File: config.mk
export PLATFORM = ihp-sg13g2
export DESIGN_NAME = joybus_tx
export DESIGN_NICKNAME = d
export VERILOG_FILES = /design/src/rtl/joybus_tx.sv
export SDC_FILE = /design/constraint.sdc
export NUM_CORES = 1
export LEC_CHECK = 0
export BUFFER_PORTS_ARGS = -buffer_cell sg13g2_buf_2
export CAP_MARGIN = 20
export CORE_UTILIZATION = 50
export CTS_CLUSTER_DIAMETER = 50
export DETAILED_ROUTE_END_ITERATION = 10
export PLACE_DENSITY = 0.72
export RECOVER_POWER = 50
export SYNTH_ARGS = -nofsm -noshare
export SYNTH_HDL_FRONTEND = slang
export SYNTH_SLANG_ARGS = --single-unit
export TNS_END_PERCENT = 30
File: constraint.sdc
create_clock -name clk -period 1.2 [get_ports clk]
set_clock_uncertainty 0.05 [all_clocks]
set_input_delay 0.06 -clock clk [delete_from_list [all_inputs] [get_ports clk]]
set_output_delay 0.06 -clock clk [all_outputs]
set_load 0.02 [all_outputs]
File: src/rtl/joybus_tx.sv
// joybus_tx: console-side Joybus transmitter.
// Serializes up to MAX_BITS command bits (MSB first) onto the open-drain
// Joybus line, appends the console stop bit, then pulses tx_done in the
// same cycle the line is released so a receiver can start immediately.
//
// Ports:
//   clk           system clock
//   rst           synchronous active-high reset
//   tx_start      one-cycle frame request, honoured only when idle
//   tx_data       left-justified command, bit [MAX_BITS-1] sent first
//   tx_len        number of command bits, clamped to MAX_BITS
//   jb_drive_low  1 = pull line low, 0 = release (registered)
//   tx_busy       high while a frame is in progress (state != IDLE)
//   tx_done       one-cycle pulse after the stop bit (registered)
//
// state    | meaning
// IDLE     | line released, waiting for tx_start
// BIT_LOW  | low phase of a data bit (T for '1', 3T for '0')
// BIT_HIGH | high phase of a data bit (3T for '1', T for '0')
// STOP_LOW | console stop bit, T low
// DONE     | line released, tx_done high for one cycle
module joybus_tx #(
  parameter int CLK_PER_US = 25,
  parameter int MAX_BITS   = 24
) (
  input  logic                clk,
  input  logic                rst,
  input  logic                tx_start,
  input  logic [MAX_BITS-1:0] tx_data,
  input  logic [4:0]          tx_len,
  output logic                jb_drive_low,
  output logic                tx_busy,
  output logic                tx_done
);

  localparam int CW = $clog2(4 * CLK_PER_US + 1);
  localparam logic [CW-1:0] T1      = CW'(CLK_PER_US);
  localparam logic [CW-1:0] T3      = CW'(3 * CLK_PER_US);
  localparam logic [CW-1:0] CNT_ONE = CW'(1);
  localparam logic [4:0]    MAX_LEN = 5'(MAX_BITS);

  typedef enum logic [2:0] {
    IDLE     = 3'd0,
    BIT_LOW  = 3'd1,
    BIT_HIGH = 3'd2,
    STOP_LOW = 3'd3,
    DONE     = 3'd4
  } state_t;

  state_t              state;
  logic [MAX_BITS-1:0] sr;
  logic [4:0]          bits_left;
  logic [CW-1:0]       cnt;

  logic [4:0]          len_clamped;
  logic [MAX_BITS-1:0] sr_shifted;

  assign len_clamped = (tx_len > MAX_LEN) ? MAX_LEN : tx_len;
  // Next MSB after the shift decides the low length of the following bit.
  assign sr_shifted  = sr << 1;
  assign tx_busy     = (state != IDLE);

  always_ff @(posedge clk) begin
    if (rst) begin
      state        <= IDLE;
      sr           <= '0;
      bits_left    <= '0;
      cnt          <= '0;
      jb_drive_low <= 1'b0;
      tx_done      <= 1'b0;
    end else begin
      case (state)
        IDLE: begin
          jb_drive_low <= 1'b0;
          tx_done      <= 1'b0;
          if (tx_start) begin
            sr           <= tx_data;
            bits_left    <= len_clamped;
            jb_drive_low <= 1'b1;
            if (len_clamped != 5'd0) begin
              state <= BIT_LOW;
              cnt   <= tx_data[MAX_BITS-1] ? T1 : T3;
            end else begin
              state <= STOP_LOW;
              cnt   <= T1;
            end
          end
        end
        BIT_LOW: begin
          cnt <= cnt - CNT_ONE;
          if (cnt == CNT_ONE) begin
            state        <= BIT_HIGH;
            cnt          <= sr[MAX_BITS-1] ? T3 : T1;
            jb_drive_low <= 1'b0;
          end
        end
        BIT_HIGH: begin
          cnt <= cnt - CNT_ONE;
          if (cnt == CNT_ONE) begin
            sr           <= sr_shifted;
            bits_left    <= bits_left - 5'd1;
            jb_drive_low <= 1'b1;
            if (bits_left == 5'd1) begin
              state <= STOP_LOW;
              cnt   <= T1;
            end else begin
              state <= BIT_LOW;
              cnt   <= sr_shifted[MAX_BITS-1] ? T1 : T3;
            end
          end
        end
        STOP_LOW: begin
          cnt <= cnt - CNT_ONE;
          if (cnt == CNT_ONE) begin
            state        <= DONE;
            cnt          <= '0;
            jb_drive_low <= 1'b0;
            tx_done      <= 1'b1;
          end
        end
        DONE: begin
          state   <= IDLE;
          tx_done <= 1'b0;
        end
        default: begin
          state        <= IDLE;
          jb_drive_low <= 1'b0;
          tx_done      <= 1'b0;
        end
      endcase
    end
  end

endmodule

# Word level (Yosys, flattened, before mapping)
# Cells that the tools add are included.
[classes] add_sub_neg=2 n_lt_le_gt_ge=1 n_eq_ne=11 muxes=29 n_reduce_logical=12 bitwise_logic=2
[op_table] operator="$mux W7" count=9
[op_table] operator="$mux W24" count=2
[op_table] operator="$pmux W24 S2" count=1
[op_table] operator="$pmux W7 S4" count=1
[op_table] operator="$mux W5" count=3
[op_table] operator="$mux W3" count=4
[op_table] operator="$pmux W3 S4" count=1
[op_table] operator="$pmux W5 S2" count=1
[op_table] operator="$ne A2 B2 Y1 const B" count=4
[op_table] operator="$eq A7 B1 Y1 const B" count=1
[op_table] operator="$sub A7 B1 Y7 const B" count=1
[op_table] operator="$eq A3 B2 Y1 const B" count=2
[op_table] operator="$reduce_and A3 Y1" count=2
[op_table] operator="$eq A5 B1 Y1 const B" count=1
[op_table] operator="$gt A5 B5 Y1 const B" count=1
[op_table] operator="$reduce_bool A5 Y1" count=1
[op_table] operator="$sub A5 B1 Y5 const B" count=1
[op_table] operator="$mux W2" count=2
[op_table] operator="$pmux W1 S4" count=1
[op_table] operator="$reduce_and A2 Y1" count=2
[op_table] operator="$reduce_and A4 Y1" count=1
[op_table] operator="$reduce_bool A4 Y1" count=1
[op_table] operator="$reduce_or A2 Y1" count=2
[op_table] operator="$eq A3 B1 Y1 const B" count=1
[op_table] operator="other kinds (8)" count=11
[totals] in_bits=32 reg_bits=41 word_cells=63

# Logic depth before layout (Yosys ltp)
# Gate-level depths: netlist (run 1).
[logic_depth] ltp_word=6 mapped_depth=8 mapped_depth_nobuf=5

# Least setup slack after synthesis (run 1)
# OpenSTA, ideal clock, no wires.
[synth_path] path_kind="register to register" startpoint="register cnt[1]" endpoint="register sr[22]" period_less_slack_ps=1132 setup_ps=128 arrival_time_ps=954 t_required_ps=1022 n_path_buf=2 path_stages_with_launch=8 setup_slack_ps=68 cell_sequence="dfrbpq_1 -> nor2_2 -> nand4_1 -> buf_4 -> a21oi_2 -> buf_8 -> nor2_2 -> nor3_2"
[synth_between] elab_chain_len=3
[synth_rtl] element="from (decl)" line="53" source="logic [CW-1:0] cnt;"
[synth_rtl] element="from (signal assigned)" line="82" source="cnt <= tx_data[MAX_BITS-1] ? T1 : T3;"
[synth_rtl] element="from (signal assigned)" line="90" source="cnt <= cnt - CNT_ONE;"
[synth_rtl] element="from (signal assigned)" line="93" source="cnt <= sr[MAX_BITS-1] ? T3 : T1;"
[synth_rtl] element="$eq A7 B1 Y1" line="99" source="if (cnt == CNT_ONE) begin"
[synth_rtl] element="$ne A2 B2 Y1 (no source line)"
[synth_rtl] element="$reduce_and A3 Y1 (no source line)"
[synth_rtl] element="to (signal assigned)" line="77" source="sr <= tx_data;"
[synth_rtl] element="to (signal assigned)" line="100" source="sr <= sr_shifted;"
[synth_rtl] element="to (decl)" line="51" source="logic [MAX_BITS-1:0] sr;"
# No other way between the ends.
# A chain may end at the register's enable or synchronous reset.

# Worst setup path after layout (run 1)
[layout_path] startpoint="register cnt[3]" endpoint="register sr[2]"
# The elaborated chain is that of the path after synthesis.

==> results of run 1 <==
==> layer usage <==
metal   vias up  track usage
Metal3       32        0.109
Metal2      968        0.181
Metal5        -            0
Metal4        0            0
Metal1     1162            -
==> layout by cell type (no fill, tap or decap) <==
cell | synthesis | final
mux2_1 | 25 | 25
buf_1 | 7 | 33
nor2_1 | 43 | 41
nand2_2 | 3 | 3
buf_4 | 4 | 11
a21o_2 | 0 | 1
dfrbpq_2 | 0 | 3
inv_1 | 6 | 13
nor3_1 | 12 | 11
dfrbpq_1 | 41 | 38
buf_2 | 5 | 39
dlygate4sd3_1 | 0 | 2
a221oi_1 | 4 | 4
nor3_2 | 17 | 18
xnor2_1 | 1 | 1
nand2b_1 | 8 | 8
nor2_2 | 21 | 23
and4_1 | 1 | 1
a21o_1 | 4 | 3
or2_1 | 2 | 2
nand3b_1 | 3 | 3
xor2_1 | 1 | 1
nand3_1 | 5 | 5
buf_8 | 2 | 3
nor2b_1 | 7 | 7
nand4_1 | 1 | 1
nor4_2 | 0 | 1
a21oi_2 | 2 | 2
a21oi_1 | 13 | 13
a22oi_1 | 6 | 6
o21ai_1 | 11 | 11
nand2_1 | 4 | 4
nor4_1 | 8 | 7
tiehi | 1 | 41
and2_1 | 4 | 4
==> registers in the layout, indices dropped and copies added (netlist names) <==
register and cells:
state 3, sr 24, bits_left 5, jb_drive_low 1, cnt 7, tx_done 1
==> final timing paths <==
| check | end | from |
|---|---|---|
| worst max-delay path | sr[2]$_SDFFE_PP0P_ | cnt[3]$_SDFFE_PP0P_ |
| worst min-delay path | state[1]$_SDFFE_PP0P_ | tx_start |
| worst min register to register | jb_drive_low$_SDFFE_PP0P_ | jb_drive_low$_SDFFE_PP0P_ |
| worst max register to register | sr[2]$_SDFFE_PP0P_ | cnt[3]$_SDFFE_PP0P_ |
==> through the flow <==
step	TNS [ps]	setup WS, ps	total power, mW	instance area (um^2)
2_1_floorplan	0	67.9	2.99	4820
3_3_place_gp	0	45.9	3.19	5250
3_5_place_dp	0	18.6	3.22	5250
4_1_cts	0	6.41	3.86	5450
5_1_grt	-350	-35.2	4.11	5540
6_report	0	55.2	3.90	5540
==> repair_timing <==
action	4_1_cts	5_1_grt
setup buffers	0	2
endpoints found under the setup margin	0	36
endpoints found under the hold margin	4	0
hold buffers	2	0
resized for setup	0	19
==> kinds of logic after synthesis <==
family                    count (synthesis)  share of synthesized area
DFF                                      41                      0.444
muxes                                    25                      0.100
and+or+nand+nor                         139                      0.304
AOI/OAI and AO/OA                        40                     0.0929
xor gates and xnor gates                  2                    0.00641
buffers and inverters                    24                     0.0517
other                                     1                    0.00160
==> final cells by class <==
type,count,area share
Sequential cell,41,0.363
Multi-Input combinational cell,206,0.416
Tie cell,41,0.0537
Clock buffer,9,0.0236
Inverter,6,0.00589
Timing Repair Buffer,79,0.131
Clock inverter,7,0.00687
==> report_power, final <==
group          switching [mW]  total (mW)  internal (mW)
combinational           0.540        1.03          0.488
sequential              0.102        2.25           2.14
clock                   0.336       0.629          0.293
total                   0.978        3.90           2.93
==> worst register-to-register path, stage by stage, from the launching register on <==
cell	delay, ps
dfrbpq_2	190
nor2_2	70
nand4_1	120
buf_2	120
a21oi_2	160
buf_4	180
nor2_2	40
nor3_2	80
==> flow_metrics.env, run 1 <==
export IMPL_vias=2162
export IMPL_cts_sinks=41
export IMPL_antenna_found_initial=0
export IMPL_path_max_fanout=5
export IMPL_r2r_setup_slack_ps=60
export IMPL_crit_top_cell="nor2_2"
export IMPL_metal3_wirelength_mm=3.52
export IMPL_diodes=0
export IMPL_multiInputGateArea_um2=2310
export IMPL_routabilityCongestion=0.477
export IMPL_synth_seq_cells=41
export IMPL_rows=24
export IMPL_netlist_area_um2=4530
export IMPL_grt_use_total=0.0704
export IMPL_num_tap_cells=0
export IMPL_drtIter0Drc=96
export IMPL_cts_tree="done"
export IMPL_slew_headroom=0.895
export IMPL_synthTopCellsByCount="43 x nor2_1, 41 x dfrbpq_1, 25 x mux2_1"
export IMPL_path_cells="nor2_2 > nand4_1 > buf_2 > a21oi_2 > buf_4 > nor2_2 > nor3_2"
export IMPL_finalCritPeriodShare=0.954
export IMPL_layout_nets=416
export IMPL_synth_area_top_cells="dfrbpq_1 44%, mux2_1 10%, nor2_1 6.9%, nor3_2 6.1%, nor2_2 5.0%"
export IMPL_die_x_um=130
export IMPL_synth_top_area_frac=0.444
export IMPL_drv_fanout=0
export IMPL_irDropWorstVdd_mv=7.80
export IMPL_wl_mm=8.20
export IMPL_cp_num_cells=7
export IMPL_die_y_um=130
export IMPL_path_clk_slew_ps=50
export IMPL_critPathTopFamily="simple AND/OR/NAND/NOR gates"
export IMPL_drv_cap=0
export IMPL_vias_per_cell=5.56
export IMPL_grt_pass1_wl_mm=13.6
export IMPL_firstDrtPassIters=4
export IMPL_synthesis_instances=272
export IMPL_status="completed"
export IMPL_powerDensity_nw_per_um2=704
export IMPL_portBuffers=34
export IMPL_hold_class="in2reg"
export IMPL_drtAntennaViolNets=0
export IMPL_cts_max_level=3
export IMPL_area_delta_synth_final_pct=22.4
export IMPL_ys_flop_type="dfrbpq_1"
export IMPL_path_class="reg2reg"
export IMPL_grt_pass1_vias=2314
export IMPL_drt_metal2_wl_mm=4.56
export IMPL_fin_crit_ps=1140
export IMPL_yosysTopAreaCell="dfrbpq_1"
export IMPL_coreArea_um2=8580
export IMPL_place_hpwl_mm=6.56
export IMPL_drcViolationCount=0
export IMPL_clock_latency_ps=230
export IMPL_cp_end_kind="flop"
export IMPL_synth_warnings=1
export IMPL_seq_area_frac_synth=0.444
export IMPL_rr_worst_depth=7
export IMPL_initial_core_util=0.528
export IMPL_crit_path_start_kind="flop"
export IMPL_highest_layer="Metal4"
export IMPL_regArea_um2=2010
export IMPL_dieArea_um2=16900
export IMPL_grt_max_degree=9
export IMPL_setup_violations=0
export IMPL_final_util=0.646
export IMPL_gr_total_overflow=0
export IMPL_syn_avg_cell_area_um2=16.6
export IMPL_crit_buf_inv=2
export IMPL_tightest_slew_ps=264
export IMPL_p_leak_nw=216
export IMPL_stdcell_count=389
export IMPL_wl_per_cell_um=21.1
export IMPL_cts_buffers=9
export IMPL_slowest_stage="dfrbpq_2"
export IMPL_slew_viol_final=0
export IMPL_rsz0062_at_grt="yes"
export IMPL_place_inst=369
export IMPL_drive_gt1_frac=0.267
export IMPL_synthMostInstantiatedCell="nor2_1"
export IMPL_cp_required_ps=1250
export IMPL_finalHoldViolations=0
export IMPL_synth_cell_types=31
export IMPL_clockBufferDepth=2
export IMPL_critPathArrivalTime_ps=1200
export IMPL_ios=35
export IMPL_wl_metal4_um=121
export IMPL_slowest_delay_ps=190
export IMPL_whs_ps=46.5
export IMPL_hold_depth=4
export IMPL_root_buffer="buf_4"
export IMPL_fmax_ghz=0.874
export IMPL_n_fill_cell=455
Power figures use the tool's default switching activity.
==> inputs of run 2 (changes only) <==
--- a/config.mk
+++ b/config.mk
@@ -10,8 +10,7 @@
 export CORE_UTILIZATION = 50
 export CTS_CLUSTER_DIAMETER = 50
 export DETAILED_ROUTE_END_ITERATION = 10
-export PLACE_DENSITY = 0.72
-export RECOVER_POWER = 50
+export PLACE_DENSITY = 0.7
 export SYNTH_ARGS = -nofsm -noshare
 export SYNTH_HDL_FRONTEND = slang
 export SYNTH_SLANG_ARGS = --single-unit
==> constraint.sdc (replaced) <==
create_clock -name clk -period 1.25 [get_ports clk]
set_clock_uncertainty 0.05 [all_clocks]
set_input_delay 0.0625 -clock clk [delete_from_list [all_inputs] [get_ports clk]]
set_output_delay 0.0625 -clock clk [all_outputs]
set_load 0.02 [all_outputs]
==> flow_metrics.env, run 2 (synthesis gave the netlist of run 1 again) <==
export IMPL_status="completed"
export IMPL_crit_path_start_kind="flop"
export IMPL_drive_gt1_frac=0.271
export IMPL_cts_tree="done"
export IMPL_slowest_stage="dfrbpq_2"
export IMPL_multiInputGateArea_um2=2290
export IMPL_rows=24
export IMPL_fin_crit_ps=1180
export IMPL_drtAntennaViolNets=0
export IMPL_n_fill_cell=458
export IMPL_grt_pass1_vias=2184
export IMPL_setup_violations=0
export IMPL_dieArea_um2=16900
export IMPL_layout_common_cells="44 x buf_2, 43 x nor2_1, 41 x tiehi"
export IMPL_cts_buffers=9
export IMPL_slew_headroom=0.889
export IMPL_largest_register="sr"
export IMPL_grt_max_degree=9
export IMPL_wl_per_cell_um=20.4
export IMPL_die_x_um=130
export IMPL_cts_sinks=41
export IMPL_path_clk_slew_ps=50
export IMPL_largest_reg_flops=24
export IMPL_hold_class="in2reg"
export IMPL_drcViolationCount=0
export IMPL_cp_required_ps=1290
export IMPL_regArea_um2=2020
export IMPL_finalHoldViolations=0
export IMPL_irDropWorstVdd_mv=4.76
export IMPL_die_y_um=130
export IMPL_clockBufferDepth=2
export IMPL_antenna_found_initial=0
export IMPL_portBuffers=34
export IMPL_cts_max_level=3
export IMPL_num_tap_cells=0
export IMPL_diodes=0
export IMPL_grt_pass1_wl_mm=12.5
export IMPL_place_hpwl_mm=6.13
export IMPL_timing_final_ws_setup_ps=65.5
export IMPL_area_delta_synth_final_pct=21.7
export IMPL_fmax_ghz=0.844
export IMPL_powerDensity_nw_per_um2=678
export IMPL_reg_largest_list="sr: 24 flops, cnt: 7 flops, bits_left: 5 flops"
export IMPL_firstDrtPassIters=4
export IMPL_grt_use_total=0.0636
export IMPL_drv_cap=0
export IMPL_slowest_delay_ps=200
export IMPL_gr_total_overflow=0
export IMPL_finalCritPeriodShare=0.948
export IMPL_preCtsSetupSlack_ps=44.8
export IMPL_vias_per_cell=5.45
export IMPL_routabilityCongestion=0.477
export IMPL_power_mw=3.74
export IMPL_rsz0062_at_grt="yes"
export IMPL_path_max_fanout=7
export IMPL_slew_viol_final=0
export IMPL_vias=2110
export IMPL_path_cells="nor2_2 > nand4_1 > buf_2 > buf_2 > nor4_1 > nor4_1 > a221oi_1"
export IMPL_coreArea_um2=8580
export IMPL_drtIter0Drc=115
export IMPL_wl_mm=7.90
export IMPL_ios=35
export IMPL_tightest_slew_ps=279
export IMPL_layout_nets=414
export IMPL_initial_core_util=0.528
export IMPL_critPathArrivalTime_ps=1220
export IMPL_path_class="reg2reg"
export IMPL_final_common_cell="buf_2"
export IMPL_cp_end_kind="flop"
export IMPL_drv_fanout=0
export IMPL_clock_latency_ps=220
export IMPL_p_leak_nw=218
export IMPL_root_buffer="buf_4"
-- run 2: cell types whose count changed in the layout (fill, tap and decap cells not counted), sizes merged --
cell	previous run	this run
buf	86	84
-- run 2: cell type report --
cell class | count | share of cell area
multi-input cells | 206 | 0.416
tie cells | 41 | 0.0540
inverters | 6 | 0.00592
clock buffers | 9 | 0.0237
repair buffers | 77 | 0.128
flip-flops and latches | 41 | 0.366
clock inverters | 7 | 0.00691
-- run 2: path summary, 6_finish.rpt --
kind                                   from                         to  slack [ps]  cells past startpoint
setup / recovery        cnt[4]$_SDFFE_PP0P_        cnt[1]$_SDFFE_PP0P_          70                      7
hold / removal                    tx_len[3]      state[1]$_SDFFE_PP0P_          60                      4
setup reg to reg        cnt[4]$_SDFFE_PP0P_        cnt[1]$_SDFFE_PP0P_          70                      7
hold reg to reg   jb_drive_low$_SDFFE_PP0P_  jb_drive_low$_SDFFE_PP0P_         260                      2
-- run 2: power breakdown --
part           internal [mW]  total (mW)  switching (mW)
combinational          0.468       0.967           0.499
clock                  0.282       0.606           0.324
sequential              2.06        2.16           0.105
-- run 2: per-stage QoR --
stage / hold slack, ps / std cells / util / setup TNS [ps] / cell area (um^2)
2_1_floorplan: 127 / 312 / - / 0 / 4820
3_3_place_gp: 194 / 365 / 0.613 / 0 / 5260
3_5_place_dp: 208 / 365 / 0.613 / 0 / 5260
4_1_cts: 45.8 / 383 / 0.636 / 0 / 5460
5_1_grt: 64.0 / 387 / 0.643 / -5.42 / 5510
6_report: 56.8 / 387 / 0.643 / 0 / 5510
-- run 2: what timing repair did --
item	CTS	global route
hold endpoints to repair	4	0
setup buffers	0	4
endpoints found under the setup margin	0	28
hold buffers	2	0
gates resized for setup	0	8
-- run 2: worst max-delay path, delay by kind of cell, from the launching register on --
| family | cells | cell delay [ps] |
|---|---|---|
| buffers and inverters | 2 | 230 |
| AO/OA/AOI/OAI | 1 | 130 |
| flip-flops | 1 | 200 |
| AND/OR/NAND/NOR | 4 | 420 |
-- run 2: routing by layer --
layer	GRT usage	part of all wire	wire length, um
Metal2	0.153	0.53	4160
Metal3	0.107	0.46	3630
Metal4	0	0.014	112
Metal5	0	0	0
==> inputs of run 3 (changes only) <==
--- a/config.mk
+++ b/config.mk
@@ -5,12 +5,13 @@
 export SDC_FILE = /design/constraint.sdc
 export NUM_CORES = 1
 export LEC_CHECK = 0
-export BUFFER_PORTS_ARGS = -buffer_cell sg13g2_buf_2
+export ABC_AREA = 1
 export CAP_MARGIN = 20
 export CORE_UTILIZATION = 50
 export CTS_CLUSTER_DIAMETER = 50
 export DETAILED_ROUTE_END_ITERATION = 10
-export PLACE_DENSITY = 0.7
+export DONT_BUFFER_PORTS = 1
+export PLACE_DENSITY = 0.65
 export SYNTH_ARGS = -nofsm -noshare
 export SYNTH_HDL_FRONTEND = slang
 export SYNTH_SLANG_ARGS = --single-unit
==> flow_metrics.env, run 3 <==
export IMPL_synth_cell_types=24
export IMPL_drtAntennaViolNets=0
export IMPL_switchingPower_mw=1.80
export IMPL_finalHoldViolations=0
export IMPL_tightest_slew_ps=206
export IMPL_reg_largest_list="sr: 24 flops, cnt: 7 flops, bits_left: 5 flops"
export IMPL_grt_use_total=0.0739
export IMPL_crit_buf_inv=3
export IMPL_status="completed"
export IMPL_preCtsSetupSlack_ps=-10.4
export IMPL_antenna_found_initial=0
export IMPL_wl_mm=8.52
export IMPL_setup_violations=0
export IMPL_coreArea_um2=8490
export IMPL_drt_metal2_wl_mm=4.98
export IMPL_area_delta_synth_final_pct=27.3
export IMPL_critPathTopFamily="simple AND/OR/NAND/NOR gates"
export IMPL_slowest_delay_ps=210
export IMPL_place_area_um2=4870
export IMPL_path_cells="nor2_2 > nand2_2 > buf_1 > buf_2 > buf_1 > nor2_1 > a21oi_1 > nand2_1 > nand2_1 > a21oi_1"
export IMPL_largest_reg_flops=24
export IMPL_slowest_stage="dfrbpq_1"
export IMPL_routabilityCongestion=0.493
export IMPL_drv_fanout=0
export IMPL_cp_end_kind="flop"
export IMPL_synth_area_top_cells="dfrbpq_1 46%, nand2_1 14%, a21oi_1 12%, nor2_1 7.6%, inv_1 4.9%"
export IMPL_internal_power_mw=3.79
export IMPL_num_tap_cells=0
export IMPL_n_fill_cell=446
export IMPL_fmax_ghz=0.845
export IMPL_syn_avg_cell_area_um2=12.9
export IMPL_rows=24
export IMPL_gr_total_overflow=0
export IMPL_grt_pass1_vias=2369
export IMPL_cp_num_cells=10
export IMPL_cts_sinks=41
export IMPL_layout_common_cells="81 x nand2_1, 60 x a21oi_1, 46 x inv_1"
export IMPL_drcViolationCount=0
export IMPL_grt_pass1_wl_mm=13.7
export IMPL_rr_worst_depth=10
export IMPL_cts_buffers=9
export IMPL_place_hpwl_mm=6.16
export IMPL_crit_path_start_kind="flop"
export IMPL_root_buffer="buf_4"
export IMPL_netlist_area_um2=4410
export IMPL_p_leak_nw=210
export IMPL_slew_headroom=0.918
export IMPL_dieArea_um2=16600
export IMPL_drv_cap=0
export IMPL_layout_nets=480
export IMPL_die_y_um=129
export IMPL_final_common_cell="nand2_1"
export IMPL_finalCritPeriodShare=0.947
export IMPL_drive_gt1_frac=0.0971
export IMPL_synth_seq_cells=41
export IMPL_yosysTopAreaCell="dfrbpq_1"
export IMPL_synthTopCellsByCount="84 x nand2_1, 60 x a21oi_1, 46 x nor2_1"
export IMPL_vias=2354
export IMPL_hold_depth=4
export IMPL_path_clk_slew_ps=40
export IMPL_firstDrtPassIters=4
export IMPL_clock_latency_ps=230
export IMPL_wl_per_cell_um=18.8
export IMPL_ys_flop_type="dfrbpq_1"
export IMPL_metal3_wirelength_mm=3.36
export IMPL_powerDensity_nw_per_um2=996
export IMPL_drtIter0Drc=70
export IMPL_path_max_fanout=6
export IMPL_critPathArrivalTime_ps=1240
export IMPL_irDropWorstVdd_mv=6.35
export IMPL_timing_final_ws_setup_ps=66.0
export IMPL_p_comb_frac=0.403
export IMPL_synth_warnings=1
export IMPL_whs_ps=19.4
export IMPL_cp_required_ps=1310
export IMPL_wl_metal4_um=185
export IMPL_p_sw_frac=0.322
export IMPL_clockBufferDepth=2
export IMPL_initial_core_util=0.520
export IMPL_portBuffers=0
export IMPL_sequentialPowerShare=0.490
export IMPL_vias_per_cell=5.20
export IMPL_ios=35
export IMPL_fin_crit_ps=1180
export IMPL_grt_max_degree=14
export IMPL_path_class="reg2reg"
export IMPL_synth_top_area_frac=0.455
export IMPL_cts_tree="done"
export IMPL_final_util=0.661
export IMPL_cts_max_level=3
export IMPL_seq_area_frac_synth=0.455
export IMPL_hold_class="in2reg"
export IMPL_synthMostInstantiatedCell="nand2_1"
export IMPL_place_inst=402
export IMPL_stdcell_count=453
export IMPL_synthesis_instances=343
export IMPL_clkPwrFrac=0.107
export IMPL_largest_register="sr"
export IMPL_design_area_um2=5620
export IMPL_diodes=0
export IMPL_slew_viol_final=0
export IMPL_die_x_um=129
run 3: cell count changes in the layout (fill, tap and decap cells not counted), sizes merged, moves of 16 or more:
cell,change
nand2,+78
a21oi,+45
inv,+35
buf,-33
mux2,-25
dlygate4sd3,+24
nor3,-21
nor2,-16
run 3: metal layers:
metal / global-route usage / up-vias / share of wire
Metal1: - / 1297 / -
Metal2: 0.199 / 1017 / 0.58
Metal3: 0.108 / 40 / 0.39
Metal4: 0 / 0 / 0.022
Metal5: 0 / - / 0
run 3: logic make-up (layout without fill, tap and decap cells):
| group | Yosys count | after routing | share of synthesized area |
|---|---|---|---|
| xor gates and xnor gates | 2 | 2 | 0.00658 |
| AOI/OAI and AO/OA | 80 | 80 | 0.167 |
| DFF | 41 | 41 | 0.455 |
| other | 1 | 41 | 0.00164 |
| buffers and inverters | 55 | 125 | 0.0831 |
| and+or+nand+nor | 164 | 164 | 0.286 |
run 3: final cells by class:
| cell class | count | area [um^2] | share of cell area |
|---|---|---|---|
| clock buffer | 9 | 131 | 0.0233 |
| timing repair buffer | 68 | 838 | 0.149 |
| inverter | 41 | 230 | 0.0410 |
| sequential | 41 | 2010 | 0.359 |
| tie | 41 | 298 | 0.0530 |
| clock inverter | 7 | 38.1 | 0.00679 |
| multi-input combinational | 246 | 2070 | 0.368 |
run 3: what timing repair did:
action	4_1_cts	5_1_grt
hold endpoints to repair	35	0
pin swaps	0	4
setup endpoints to repair	4	30
setup buffers	0	8
gates cloned	0	0
hold buffers	26	0
resized for setup	2	19
run 3: final timing paths:
check                                           start             endpoint  slack, ps
worst max register to register  state[0]$_SDFFE_PP0P_  sr[14]$_SDFFE_PP0P_         70
worst min register to register     sr[8]$_SDFFE_PP0P_   sr[8]$_SDFFE_PP0P_        240
worst min-delay path                       tx_data[7]   sr[7]$_SDFFE_PP0P_         20
worst max-delay path            state[0]$_SDFFE_PP0P_  sr[14]$_SDFFE_PP0P_         70
run 3: stage by stage:
stage / power [mW] / TNS [ps]
final: 5.59 / 0
after global routing: 5.99 / -15.5
after CTS: 5.42 / 0
after detailed placement: 4.74 / -16.3
after global placement: 4.70 / 0
after floorplan: 4.18 / 0
run 3: tightest hold or removal path: cells and delay by family:
| family | cells | cell delay, ps |
|---|---|---|
| compound gates | 2 | 100 |
| simple gates | 2 | 100 |
run 3: power by group through the flow:
| stage | logic, mW | registers [mW] | clock network (mW) |
|---|---|---|---|
| 2_1_floorplan | 1.47 | 2.71 | 0 |
| 3_3_place_gp | 1.96 | 2.74 | 0 |
| 3_5_place_dp | 1.98 | 2.76 | 0 |
| 4_1_cts | 2.06 | 2.74 | 0.620 |
| 5_1_grt | 2.55 | 2.78 | 0.666 |
| 6_report | 2.26 | 2.74 | 0.598 |
